$ cat src/rtl/switch_pkg.sv
// Shared definitions for the address-split switch and its merge counterpart.
// Holds the default address/data widths, the A/B address boundary and the
// packet type carried through the merge FIFOs.
package switch_pkg;

  localparam int ADDR_WIDTH = 8;
  localparam int DATA_WIDTH = 16;
  localparam int FIFO_DEPTH = 4;

  // Last address owned by port A; port B owns everything above it.
  localparam logic [ADDR_WIDTH-1:0] ADDR_DIV = 8'd100;

  typedef struct packed {
    logic [ADDR_WIDTH-1:0] addr;
    logic [DATA_WIDTH-1:0] data;
  } switch_pkt_t;

endpackage

$ cat src/rtl/switch_merge_fifo.sv
// Synchronous FIFO of switch_pkt_t used as the per-port input buffer of
// switch_merge.
// Ports:
//   clk   - clock, rising edge
//   rstn  - synchronous reset, active low (empties the FIFO)
//   push  - write din (ignored while full)
//   din   - packet to write
//   pop   - advance the read pointer (ignored while empty)
//   dout  - packet at the head of the FIFO
//   full  - no free entry
//   empty - no stored entry
module switch_merge_fifo
  import switch_pkg::*;
#(
  parameter int DEPTH = FIFO_DEPTH
) (
  input  logic        clk,
  input  logic        rstn,
  input  logic        push,
  input  switch_pkt_t din,
  input  logic        pop,
  output switch_pkt_t dout,
  output logic        full,
  output logic        empty
);

  localparam int AW = $clog2(DEPTH);

  // Pointers carry one extra wrap bit so full and empty are distinguishable.
  logic [AW:0] wr_ptr_q, wr_ptr_d;
  logic [AW:0] rd_ptr_q, rd_ptr_d;
  switch_pkt_t mem_q [DEPTH];

  logic do_push;
  logic do_pop;

  assign full  = (wr_ptr_q[AW] != rd_ptr_q[AW]) &&
                 (wr_ptr_q[AW-1:0] == rd_ptr_q[AW-1:0]);
  assign empty = (wr_ptr_q == rd_ptr_q);
  assign dout  = mem_q[rd_ptr_q[AW-1:0]];

  assign do_push = push && !full;
  assign do_pop  = pop && !empty;

  always_comb begin
    wr_ptr_d = wr_ptr_q;
    rd_ptr_d = rd_ptr_q;
    if (do_push) wr_ptr_d = wr_ptr_q + (AW+1)'(1);
    if (do_pop)  rd_ptr_d = rd_ptr_q + (AW+1)'(1);
  end

  always_ff @(posedge clk) begin
    if (!rstn) begin
      wr_ptr_q <= '0;
      rd_ptr_q <= '0;
    end else begin
      wr_ptr_q <= wr_ptr_d;
      rd_ptr_q <= rd_ptr_d;
    end
  end

  // Storage needs no reset: the pointers alone define what is valid.
  always_ff @(posedge clk) begin
    if (do_push) mem_q[wr_ptr_q[AW-1:0]] <= din;
  end

endmodule

$ cat src/rtl/switch_merge.sv
// Return-path merge of the address-split switch. Port A (addresses up to
// ADDR_DIV) and port B (addresses above ADDR_DIV) are each buffered in a
// FIFO, arbitrated round-robin and driven out through one registered
// valid/ready stage. Packets arriving on the wrong port are consumed,
// dropped and counted in a saturating error counter.
// Ports:
//   clk, rstn                 - clock (rising edge), synchronous active-low reset
//   vld_a, addr_a, data_a     - port A packet in; rdy_a = FIFO A not full
//   vld_b, addr_b, data_b     - port B packet in; rdy_b = FIFO B not full
//   vld_out, addr_out,
//   data_out, rdy_out         - registered merged output with downstream ready
//   err_cnt                   - misrouted packet count, saturates at 255
// Widths come from switch_pkg so the FIFO packet type and the ports agree.
module switch_merge
  import switch_pkg::*;
#(
  parameter logic [ADDR_WIDTH-1:0] ADDR_DIV_P = ADDR_DIV,
  parameter int                    FIFO_DEPTH_P = FIFO_DEPTH
) (
  input  logic                  clk,
  input  logic                  rstn,
  input  logic                  vld_a,
  input  logic [ADDR_WIDTH-1:0] addr_a,
  input  logic [DATA_WIDTH-1:0] data_a,
  output logic                  rdy_a,
  input  logic                  vld_b,
  input  logic [ADDR_WIDTH-1:0] addr_b,
  input  logic [DATA_WIDTH-1:0] data_b,
  output logic                  rdy_b,
  output logic                  vld_out,
  output logic [ADDR_WIDTH-1:0] addr_out,
  output logic [DATA_WIDTH-1:0] data_out,
  input  logic                  rdy_out,
  output logic [7:0]            err_cnt
);

  switch_pkt_t pkt_a, pkt_b;
  switch_pkt_t head_a, head_b;
  logic        full_a, full_b;
  logic        empty_a, empty_b;
  logic        acc_a, acc_b;
  logic        push_a, push_b;
  logic        mis_a, mis_b;
  logic        pop_a, pop_b;
  logic        load;

  logic        vld_out_q, vld_out_d;
  switch_pkt_t pkt_out_q, pkt_out_d;
  logic        last_b_q, last_b_d;   // 1: B was granted last, so A wins a tie
  logic [7:0]  err_cnt_q, err_cnt_d;
  logic [8:0]  err_sum;

  // Gated with rstn so no handshake is advertised during reset.
  assign rdy_a = rstn && !full_a;
  assign rdy_b = rstn && !full_b;

  assign acc_a  = vld_a && rdy_a;
  assign acc_b  = vld_b && rdy_b;
  assign push_a = acc_a && (addr_a <= ADDR_DIV_P);
  assign push_b = acc_b && (addr_b >  ADDR_DIV_P);
  assign mis_a  = acc_a && !(addr_a <= ADDR_DIV_P);
  assign mis_b  = acc_b && !(addr_b >  ADDR_DIV_P);

  assign pkt_a = '{addr: addr_a, data: data_a};
  assign pkt_b = '{addr: addr_b, data: data_b};

  switch_merge_fifo #(.DEPTH(FIFO_DEPTH_P)) u_fifo_a (
    .clk   (clk),
    .rstn  (rstn),
    .push  (push_a),
    .din   (pkt_a),
    .pop   (pop_a),
    .dout  (head_a),
    .full  (full_a),
    .empty (empty_a)
  );

  switch_merge_fifo #(.DEPTH(FIFO_DEPTH_P)) u_fifo_b (
    .clk   (clk),
    .rstn  (rstn),
    .push  (push_b),
    .din   (pkt_b),
    .pop   (pop_b),
    .dout  (head_b),
    .full  (full_b),
    .empty (empty_b)
  );

  // The output register can take a new packet when empty or when its
  // current packet is handed off this cycle.
  assign load = !vld_out_q || rdy_out;

  always_comb begin
    pop_a     = 1'b0;
    pop_b     = 1'b0;
    vld_out_d = vld_out_q;
    pkt_out_d = pkt_out_q;
    last_b_d  = last_b_q;

    if (load) begin
      if (!empty_a && !empty_b) begin
        pop_a = last_b_q;
        pop_b = !last_b_q;
      end else begin
        pop_a = !empty_a;
        pop_b = !empty_b;
      end

      vld_out_d = pop_a || pop_b;
      if (pop_a) begin
        pkt_out_d = head_a;
        last_b_d  = 1'b0;
      end else if (pop_b) begin
        pkt_out_d = head_b;
        last_b_d  = 1'b1;
      end
    end
  end

  // Both ports may misroute in the same cycle, so add up to 2 and clamp.
  always_comb begin
    err_sum   = {1'b0, err_cnt_q} + {8'b0, mis_a} + {8'b0, mis_b};
    err_cnt_d = err_sum[8] ? 8'hFF : err_sum[7:0];
  end

  always_ff @(posedge clk) begin
    if (!rstn) begin
      vld_out_q <= 1'b0;
      pkt_out_q <= '0;
      last_b_q  <= 1'b1;
      err_cnt_q <= '0;
    end else begin
      vld_out_q <= vld_out_d;
      pkt_out_q <= pkt_out_d;
      last_b_q  <= last_b_d;
      err_cnt_q <= err_cnt_d;
    end
  end

  assign vld_out  = vld_out_q;
  assign addr_out = pkt_out_q.addr;
  assign data_out = pkt_out_q.data;
  assign err_cnt  = err_cnt_q;

endmodule
$ cat config.mk
export PLATFORM = ihp-sg13g2
export DESIGN_NAME = switch_merge
export DESIGN_NICKNAME = d
export VERILOG_FILES = /design/src/rtl/switch_pkg.sv /design/src/rtl/switch_merge_fifo.sv /design/src/rtl/switch_merge.sv
export SDC_FILE = /design/constraint.sdc
export NUM_CORES = 1
export LEC_CHECK = 0
export BUFFER_PORTS_ARGS = -buffer_cell sg13g2_buf_2
export CELL_PAD_IN_SITES_DETAIL_PLACEMENT = 1
export CELL_PAD_IN_SITES_GLOBAL_PLACEMENT = 2
export CORE_MARGIN = 20
export CORE_UTILIZATION = 30
export DETAILED_ROUTE_END_ITERATION = 12
export PLACE_DENSITY = 0.66
export SLEW_MARGIN = 30
export SYNTH_ARGS = -nofsm -noshare
export SYNTH_HDL_FRONTEND = slang
export SYNTH_HIERARCHICAL = 1
export SYNTH_SLANG_ARGS = --single-unit
$ cat constraint.sdc
create_clock -name clk -period 1.5 [get_ports clk]
set_input_delay 0.075 -clock clk [delete_from_list [all_inputs] [get_ports clk]]
set_output_delay 0.075 -clock clk [all_outputs]
set_load 0.01 [all_outputs]
==> qor.yml, run 1 <==
logic_synthesis:
  synth-seq-cells: 242
  synth_top_area_share: 0.581
  yosysMostFrequentCell: "dfrbpq_1"
  synthCells: 782
  synth_cell_types: 33
  netlist_area_mm2: 0.0204
  yosys_warnings: 5
  yosysSeqAreaShare: 0.581
  synth_top_flop_cell: "dfrbpq_1"
  syn_avg_cell_area_um2: 26.1
  yosysTopAreaCell: "dfrbpq_1"
  yosys-top-cells-count: "dfrbpq_1 (242), mux2_1 (219), mux4_1 (48), o21ai_1 (39), nor2_1 (36)"
  synth.area.top_cells: "dfrbpq_1 (58%), mux2_1 (19%), mux4_1 (9.0%), buf_8 (1.9%), o21ai_1 (1.7%)"
route:
  routed-wl-metal4_um: 190
  drtIter0Drc: 161
  ant_nets: 0
  totalWireLength_um: 39800
  metal2Wirelength_um: 21400
  post_drt_via_cell_ratio: 5.55
  routed-wl-metal3_um: 18100
  wl_per_cell_um: 31.1
  vias: 7086
  drtPass1Iterations: 4
  drc_errors: 0
finish:
  stdcell_count: 1277
  n_antenna_cell: 0
  fillerInstances: 4298
  drive_above_1_share: 0.182
  multi_input_area_mm2: 0.00785
  final_nets: 1330
  syn_to_final_growth_pct: 30.0
  final-seq-area_mm2: 0.0119
sta:
  fin_skew_ps: 8.06
  fmax_ghz: 0.674
  post-route-period-util: 0.989
  relSlewSlack: 0.803
  rsz0062_at_grt: "yes"
  drv_fanout: 0
  finalSetupViolations: 0
  worstMarginPinSlew_ps: 493
  drv_slew: 0
  post-route-min-period_ps: 1480
  holdWs_ps: 21.1
  hold_viol: 0
clocking:
  cts_tree: "built"
  cts.clk_slew.worst_paths_ps: 30
  cts_sinks: 242
  clockBufferDepth: 3
  cts_buffers: 40
  clk_latency_ps: 290
  ctsRootBufferMaster: "buf_8"
  cts_htree_levels: 3
flow_run:
  max_cap_viol_count: 0
worst_setup_path:
  end_kind: "register"
  path_cells: "xor2_1, nor3_2, nand3b_1, nor3_2, inv_2, or4_1, buf_8, buf_16, mux2_1"
  crit_path_top_delay_cell: "or4_1"
  path_common_cell: "nor3_2"
  crit_family: "simple AND/OR/NAND/NOR gates"
  slowest_delay_ps: 230
  worst-path-buf-inv: 3
  required_ps: 1670
  cp.arrival_ps: 1650
  criticalPathCategory: "reg2reg"
  critPathLaunchType: "register"
  critPathMaxFanout: 6
status:
  status: "finished, final reports clean"
die:
  die_area_mm2: 0.0904
  taps: 0
  dieWidth_um: 301
  start_util: 0.305
  pin_count: 88
  die_y_um: 301
  fp.coreArea_mm2: 0.0669
  rows: 68
placement:
  gp_congestion: 0.490
  dp.cells: 1162
  dp_hpwl_um: 30000
  io_buffers: 87
global_routing:
  grt_pass1_vias: 8067
  grt_pass1_wl_um: 59100
  grt_antenna_before_repair: 0
  grt_use_metal4: 0.000475
  metal2_usage: 0.135
  globalRoute.busiestLayer: "Metal2"
  grt_max_degree: 9
  track_usage: 0.0570
  grt.overflow.total: 0
  metal3_usage: 0.0960
min_path:
  hold_class: "in2reg"
power_and_ir_drop:
  power.density_mw_per_mm2: 649
  power.total_uw: 17200
  power.leakage_uw: 2.62
  peakVddDrop_v: 0.0121
-- registers in the layout, summed over array words and instances, names as in the netlist, named ones only --
register and count:
u_fifo_b/rd_ptr_q 3, u_fifo_b/mem_q 96, err_cnt 8, u_fifo_b/wr_ptr_q 3, last_b_q 1, u_fifo_a/rd_ptr_q 3
u_fifo_a/mem_q 96, vld_out 1, addr_out 8, u_fifo_a/wr_ptr_q 3, data_out 16
-- timing repair --
action                                  CTS  global route
hold buffers                             35             1
endpoints found under the setup margin   37           210
pin swaps                                 1            21
setup buffers                             1            38
endpoints found under the hold margin   120             1
resized for setup                         6            45
-- layout make-up --
| type | count | area share |
|---|---|---|
| Clock buffer | 42 | 0.0645 |
| Multi-Input combinational cell | 471 | 0.296 |
| Timing Repair Buffer | 259 | 0.121 |
| Sequential cell | 242 | 0.448 |
| Tie cell | 242 | 0.0663 |
| Inverter | 21 | 0.00445 |
-- layer usage --
| layer | up-vias | part of all wire |
|---|---|---|
| Metal1 | 3853 | - |
| Metal2 | 3215 | 0.54 |
| Metal3 | 18 | 0.46 |
| Metal4 | 0 | 0.0048 |
| Metal5 | - | 0 |
-- metrics by stage --
stage,setup TNS (ps),setup WS (ps),cell area [um2],utilization
6_report,0,16.7,26500,0.396
5_1_grt,-3430,-91.7,26500,0.396
3_3_place_gp,0,0.189,23500,0.351
2_1_floorplan,-4440,-92.5,22200,-
4_1_cts,0,2.17,25800,0.386
3_5_place_dp,-214,-19.7,23500,0.351
-- worst reg2reg max path, stage by stage (launching register included) --
cell      delay, ps
dfrbpq_2        200
xor2_1          150
nor3_2           70
nand3b_1        160
nor3_2          140
inv_2            70
or4_1           230
buf_8           120
buf_16           90
mux2_1          140
-- layout by cell type, fill, tap and decap left out, drive strengths merged, types with 25 or more instances in the layout --
cell type	netlist	layout
mux4	48	48
nor2	36	36
buf	45	265
dlygate4sd3	0	36
o21ai	39	39
mux2	219	219
nand2b	25	25
tiehi	3	242
dfrbpq	242	242
-- cell families (layout without fill, tap and decap cells) --
logic type	Yosys count	after routing	share of synthesized area
mux	267	267	0.284
flops	242	242	0.581
xor+xnor	8	8	0.00569
compound gates	75	75	0.0363
buf+inv	66	322	0.0352
simple gates	121	121	0.0560
other cells	3	242	0.00107
-- where the power goes --
group	switching (uW)	internal, uW
registers	262	9740
logic	669	976
clock network	1920	3630
-- worst paths after layout --
kind	from	slack [ps]	depth (start not counted)	end
worst max-delay path	u_fifo_a/rd_ptr_q[1]	20	9	u_fifo_a/mem_q[0][12]
worst min-delay path	data_a[3]	20	2	u_fifo_a/mem_q[3][3]
worst max register to register	u_fifo_a/rd_ptr_q[1]	20	9	u_fifo_a/mem_q[0][12]
worst min register to register	u_fifo_a/mem_q[1][11]	320	1	u_fifo_a/mem_q[1][11]
Power figures use the tool's default switching activity.
==> run 2, diff against run 1 <==
--- a/config.mk
+++ b/config.mk
@@ -8,10 +8,12 @@
 export BUFFER_PORTS_ARGS = -buffer_cell sg13g2_buf_2
 export CELL_PAD_IN_SITES_DETAIL_PLACEMENT = 1
 export CELL_PAD_IN_SITES_GLOBAL_PLACEMENT = 2
+export CORE_ASPECT_RATIO = 0.9
 export CORE_MARGIN = 20
 export CORE_UTILIZATION = 30
 export DETAILED_ROUTE_END_ITERATION = 12
 export PLACE_DENSITY = 0.66
+export REMOVE_ABC_BUFFERS = 1
 export SLEW_MARGIN = 30
 export SYNTH_ARGS = -nofsm -noshare
 export SYNTH_HDL_FRONTEND = slang
==> run 2 against run 1 <==
Effect of this change: combinational power barely moved; design area is essentially flat; core utilization grew 0.25 points; hold slack better by 13 ps; first-iteration DRC count increased by 47%; fmax is 0.40% higher; non-clock buffer count is 5 lower; global-route usage up 0.076 points; total power grew 0.27%; largest cell class unchanged; largest power group unchanged.
==> qor.yml, run 2 (synthesized netlist as in run 1, its figures left out) <==
worst_setup_path:
  slowest_delay_ps: 360  # +130 ps
  crit_path_top_delay_cell: "dlygate4sd3_1"
  worst-path-buf-inv: 5  # +2
  critPathMaxFanout: 8  # +2
  ff2ff_path_depth: 9  # unchanged
  crit_family: "buffers and inverters"
  end_kind: "register"
  required_ps: 1670  # about the same
  cp.arrival_ps: 1640  # about the same
  critPathLaunchType: "input pin"
  path_common_cell: "buf_2"
  path_cells: "dlygate4sd3_1, buf_2, o21ai_1, a21oi_1, nor3_2, inv_2, nor4_2, buf_2, buf_8, mux2_1"
  path_depth: 10  # +1
  criticalPathCategory: "in2reg"
power_and_ir_drop:
  peakVddDrop_v: 0.00833  # -31%
  power.density_mw_per_mm2: 651  # +0.30%
  power.leakage_uw: 2.60  # -0.66%
placement:
  pre_cts_ws_ps: -49.8  # -30.1 ps
  gp_congestion: 0.476  # -2.8%
  place_area_mm2: 0.0237  # +0.90%
  io_buffers: 87  # unchanged
  dp_hpwl_um: 30600  # +2.0%
clocking:
  clk_latency_ps: 290  # about the same
  cts_tree: "built"
  ctsRootBufferMaster: "buf_8"
  cts_buffers: 40  # unchanged
  cts_htree_levels: 3  # unchanged
  clockBufferDepth: 3  # unchanged
  cts.clk_slew.worst_paths_ps: 30  # about the same
  cts_sinks: 242  # unchanged
sta:
  drv_slew: 0  # unchanged
  fin_skew_ps: 9.10  # +1.05 ps
  post-route-period-util: 0.985  # -0.00395
  worstMarginPinSlew_ps: 508  # +14.8 ps
  drv_fanout: 0  # unchanged
  finalSetupTns_ps: 0  # unchanged
  fmax_ghz: 0.677  # +0.40%
  finalSetupViolations: 0  # unchanged
  relSlewSlack: 0.797  # -0.00590
  hold_viol: 0  # unchanged
  setup_ws_ps: 22.6  # +5.92 ps
  rsz0062_at_grt: "yes"
  post-route-min-period_ps: 1480  # -5.92 ps
route:
  drtPass1Iterations: 4  # unchanged
  wl_per_cell_um: 31.4  # +0.97%
  vias: 7068  # -0.25%
  totalWireLength_um: 40000  # +0.57%
  routed-wl-metal3_um: 18800  # +3.4%
  post_drt_via_cell_ratio: 5.56  # +0.14%
  metal2Wirelength_um: 21200  # -1.3%
  ant_nets: 0  # unchanged
  routed-wl-metal4_um: 65  # -66%
  drc_errors: 0  # unchanged
  drtIter0Drc: 237  # +47%
global_routing:
  grt_max_degree: 9  # unchanged
  grt_antenna_before_repair: 0  # unchanged
  grt_pass1_wl_um: 59600  # +0.87%
  track_usage: 0.0577  # +0.000764
  grt_pass1_vias: 8139  # +0.89%
  grt.overflow.total: 0  # unchanged
status:
  status: "finished, final reports clean"
die:
  die_area_mm2: 0.0905  # about the same
  start_util: 0.307  # +0.00207
  taps: 0  # unchanged
  die_y_um: 287  # -4.4%
  dieWidth_um: 315  # +4.7%
  pin_count: 88  # unchanged
  rows: 64  # -5.9%
  fp.coreArea_mm2: 0.0664  # -0.67%
finish:
  final_cell_area_mm2: 0.0265  # about the same
  final_nets: 1325  # -0.38%
  syn_to_final_growth_pct: 29.9  # about the same
  n_antenna_cell: 0  # unchanged
  layout_commonest_cell: "tiehi"
  final_cell_mix: "tiehi (242), dfrbpq_1 (239), mux2_1 (219)"
  drive_above_1_share: 0.177  # -0.00557
min_path:
  hold_class: "in2reg"
  holdPathStages: 2  # unchanged
flow_run:
  max_cap_viol_count: 0  # unchanged
[run 2: cell count changes in the layout (fill, tap and decap cells not counted), sizes merged]
cell,delta
buf,-12
dlygate4sd3,+7
[run 2: path summary, 6_finish.rpt]
check | start | end | slack [ps]
max | addr_a[0] | u_fifo_a/mem_q[2][3] | 20
min reg2reg | u_fifo_b/mem_q[3][1] | u_fifo_b/mem_q[3][1] | 320
min | addr_a[4] | u_fifo_a/mem_q[3][20] | 30
max reg2reg | u_fifo_a/wr_ptr_q[1] | u_fifo_a/mem_q[2][3] | 40
[run 2: routing by layer]
layer	share of wire	vias up	global-route usage
Metal1	-	3839	-
Metal2	0.53	3192	0.134
Metal3	0.47	31	0.100
Metal4	0.0016	6	0
Metal5	0.00045	-	0
[run 2: repair_timing]
action / in CTS / in global routing
gates resized for setup: 9 / 32
hold buffers: 39 / 4
setup buffers: 0 / 16
hold endpoints to repair: 133 / 6
gates cloned: 0 / 0
pin swaps: 1 / 21
endpoints found under the setup margin: 73 / 213
[run 2: power breakdown]
part	total [uW]	internal [uW]	switching, uW
combinational	1660	984	678
clock	5590	3630	1960
sequential	9990	9740	251
[run 2: layout make-up]
class	instances	area, um2
Fill cell	4236	39900
Clock buffer	42	1710
Timing Repair Buffer	254	3220
Multi-Input combinational cell	471	7840
Inverter	21	118
Tie cell	242	1760
Sequential cell	242	11900
[run 2: metrics by stage]
stage / std cells / utilization / total power [uW] / hold WS [ps]
2_1_floorplan: 976 / - / 11000 / 139
3_3_place_gp: 1172 / 0.357 / 11600 / 298
3_5_place_dp: 1172 / 0.357 / 11700 / 294
4_1_cts: 1253 / 0.393 / 17400 / 0.212
5_1_grt: 1272 / 0.399 / 17800 / 4.72
6_report: 1272 / 0.399 / 17200 / 34.1
==> run 3, diff against run 2 <==
--- a/config.mk
+++ b/config.mk
@@ -12,7 +12,7 @@
 export CORE_MARGIN = 20
 export CORE_UTILIZATION = 30
 export DETAILED_ROUTE_END_ITERATION = 12
-export PLACE_DENSITY = 0.66
+export PLACE_DENSITY = 0.64
 export REMOVE_ABC_BUFFERS = 1
 export SLEW_MARGIN = 30
 export SYNTH_ARGS = -nofsm -noshare
==> constraint.sdc (replaced) <==
create_clock -name clk -period 1.4 [get_ports clk]
set_input_delay 0.07 -clock clk [delete_from_list [all_inputs] [get_ports clk]]
set_output_delay 0.07 -clock clk [all_outputs]
set_load 0.01 [all_outputs]
==> run 3 against run 2 <==
Effect of this change: the run now ends with setup timing unresolved; clock power is 7.5% higher; flip-flop and latch count did not move; sequential share of layout area is 1.7 points lower; global-route usage increased by 0.10 points; critical path type is now reg2reg; combinational power up 14%; setup slack worse by 99 ps; core utilization grew 1.6 points.
==> qor.yml, run 3 (synthesized netlist as in run 1, its figures left out) <==
status:
  status: "finished, violations left"
  failed_checks: "setup timing"
route:
  vias: 7155  # +1.2%
  wl_per_cell_um: 31.1  # -1.0%
  drtPass1Iterations: 4  # unchanged
  routed-wl-metal4_um: 14  # -78%
  drtIter0Drc: 178  # -25%
  totalWireLength_um: 40900  # +2.2%
  ant_nets: 0  # unchanged
  routed-wl-metal3_um: 19100  # +1.7%
  post_drt_via_cell_ratio: 5.45  # -1.9%
  drc_errors: 0  # unchanged
  metal2Wirelength_um: 21800  # +2.9%
clocking:
  cts_tree: "built"
  cts_sinks: 242  # unchanged
  cts_buffers: 40  # unchanged
  clockBufferDepth: 3  # unchanged
  ctsRootBufferMaster: "buf_8"
  clk_latency_ps: 290  # about the same
  cts.clk_slew.worst_paths_ps: 30  # about the same
  cts_htree_levels: 3  # unchanged
power_and_ir_drop:
  p_switching_uw: 3130  # +8.3%
  power_frac_seq: 0.576  # -0.003
  power.leakage_uw: 2.55  # -2.1%
  power.density_mw_per_mm2: 674  # +3.6%
  pwr-share-clk: 0.323  # about the same
  power.internal_uw: 15500  # +7.7%
  switching_share: 0.168  # +0.000662
  combPwrFrac: 0.102  # +0.006
  peakVddDrop_v: 0.0103  # +24%
  power.total_uw: 18600  # +7.8%
flow_run:
  max_cap_viol_count: 0  # unchanged
placement:
  io_buffers: 87  # unchanged
  dp_hpwl_um: 30600  # -0.11%
  gp_congestion: 0.479  # +0.67%
global_routing:
  grt_pass1_vias: 8151  # +0.15%
  grt_pass1_wl_um: 60500  # +1.5%
  grt.overflow.total: 0  # unchanged
  grt_antenna_before_repair: 0  # unchanged
  grt_max_degree: 9  # unchanged
  track_usage: 0.0588  # +0.00103
sta:
  relSlewSlack: 0.876  # +0.0786
  worstMarginPinSlew_ps: 311  # -197 ps
  drv_fanout: 0  # unchanged
  fin_skew_ps: 6.18  # -2.92 ps
  finalSetupViolations: 166  # +166
  finalSetupTns_ps: -6290  # -6290 ps
  fmax_ghz: 0.678
  rsz0062_at_grt: "yes"
  setup_ws_ps: -76.0  # -98.6 ps
  drv_slew: 0  # unchanged
  holdWs_ps: 51.9  # +17.8 ps
  hold_viol: 0  # unchanged
  post-route-period-util: 1.05
  post-route-min-period_ps: 1480
die:
  rows: 64  # unchanged
  taps: 0  # unchanged
  die_area_mm2: 0.0905  # unchanged
  pin_count: 88  # unchanged
  die_y_um: 287  # unchanged
  fp.coreArea_mm2: 0.0664  # unchanged
  start_util: 0.307  # unchanged
  dieWidth_um: 315  # unchanged
worst_setup_path:
  critPathLaunchType: "register"
  required_ps: 1570  # -100 ps
  criticalPathCategory: "reg2reg"
  crit_path_top_delay_cell: "or3_2"
  slowest_delay_ps: 200  # -160 ps
  path_cells: "xor2_1, nor3_2, nand3b_1, nor2_2, buf_1, nand2_2, or3_2, buf_8, buf_16, mux2_1"
  critPathMaxFanout: 7  # -1
  worst-path-buf-inv: 3  # -2
  cp.arrival_ps: 1650  # about the same
  end_kind: "register"
  crit_family: "simple AND/OR/NAND/NOR gates"
finish:
  fin_util: 0.415  # +0.0162
  n_antenna_cell: 0  # unchanged
  syn_to_final_growth_pct: 35.2
  final-seq-area_mm2: 0.0119  # +0.11%
  drive_above_1_share: 0.198  # +0.0211
  final_cell_mix: "tiehi (242), dfrbpq_1 (232), mux2_1 (219)"
  layout_commonest_cell: "tiehi"
  multi_input_area_mm2: 0.00792  # +1.1%
  fillerInstances: 4217  # -0.45%
  final_nets: 1366  # +3.1%
min_path:
  hold_class: "in2reg"
run 3: changes by cell type in the layout (fill, tap and decap cells not counted), sizes merged:
cell	before	now
buf	253	293
dlygate4sd3	43	44
run 3: final timing paths:
path                                         endpoint  depth (start not counted)                 start  slack, ps
worst min register to register   u_fifo_a/mem_q[0][3]                          1  u_fifo_a/mem_q[0][3]        310
worst max register to register  u_fifo_b/mem_q[1][13]                         10  u_fifo_b/rd_ptr_q[0]        -80
worst max-delay path            u_fifo_b/mem_q[1][13]                         10  u_fifo_b/rd_ptr_q[0]        -80
worst min-delay path            u_fifo_a/mem_q[1][23]                          2             addr_a[7]         50
run 3: what timing repair did:
action / CTS / global route
endpoints found under the hold margin: 132 / 15
resized for setup: 37 / 68
hold buffers: 38 / 6
endpoints found under the setup margin: 224 / 233
pin swaps: 21 / 20
setup buffers: 15 / 24
run 3: final cells by class:
type / count / share of cell area
flip-flops and latches: 242 / 0.431
repair buffers: 295 / 0.152
tie cells: 242 / 0.0637
multi-input cells: 471 / 0.287
clock buffers: 42 / 0.0620
inverters: 21 / 0.00434
run 3: through the flow:
step / cell area, um2 / worst slack (ps) / cells
6_report: 27600 / -76.0 / 1313
2_1_floorplan: 21500 / -682 / 976
3_3_place_gp: 24000 / -73.6 / 1192
4_1_cts: 26700 / -70.0 / 1287
5_1_grt: 27600 / -190 / 1313
3_5_place_dp: 24000 / -132 / 1192
run 3: power groups by stage:
| stage | Sequential, uW | Combinational, uW | Clock, uW |
|---|---|---|---|
| after CTS | 10700 | 1860 | 6090 |
| after floorplan | 10700 | 1110 | 0 |
| after detailed placement | 10800 | 1750 | 0 |
| after global routing | 10800 | 2080 | 6350 |
| after global placement | 10800 | 1740 | 0 |
| final | 10700 | 1890 | 6010 |
run 3: routing by layer:
| metal | up-vias | global-route usage | part of all wire |
|---|---|---|---|
| Metal1 | 3933 | - | - |
| Metal2 | 3218 | 0.138 | 0.53 |
| Metal5 | - | 0 | 0 |
| Metal3 | 4 | 0.101 | 0.47 |
| Metal4 | 0 | 0 | 0.00034 |
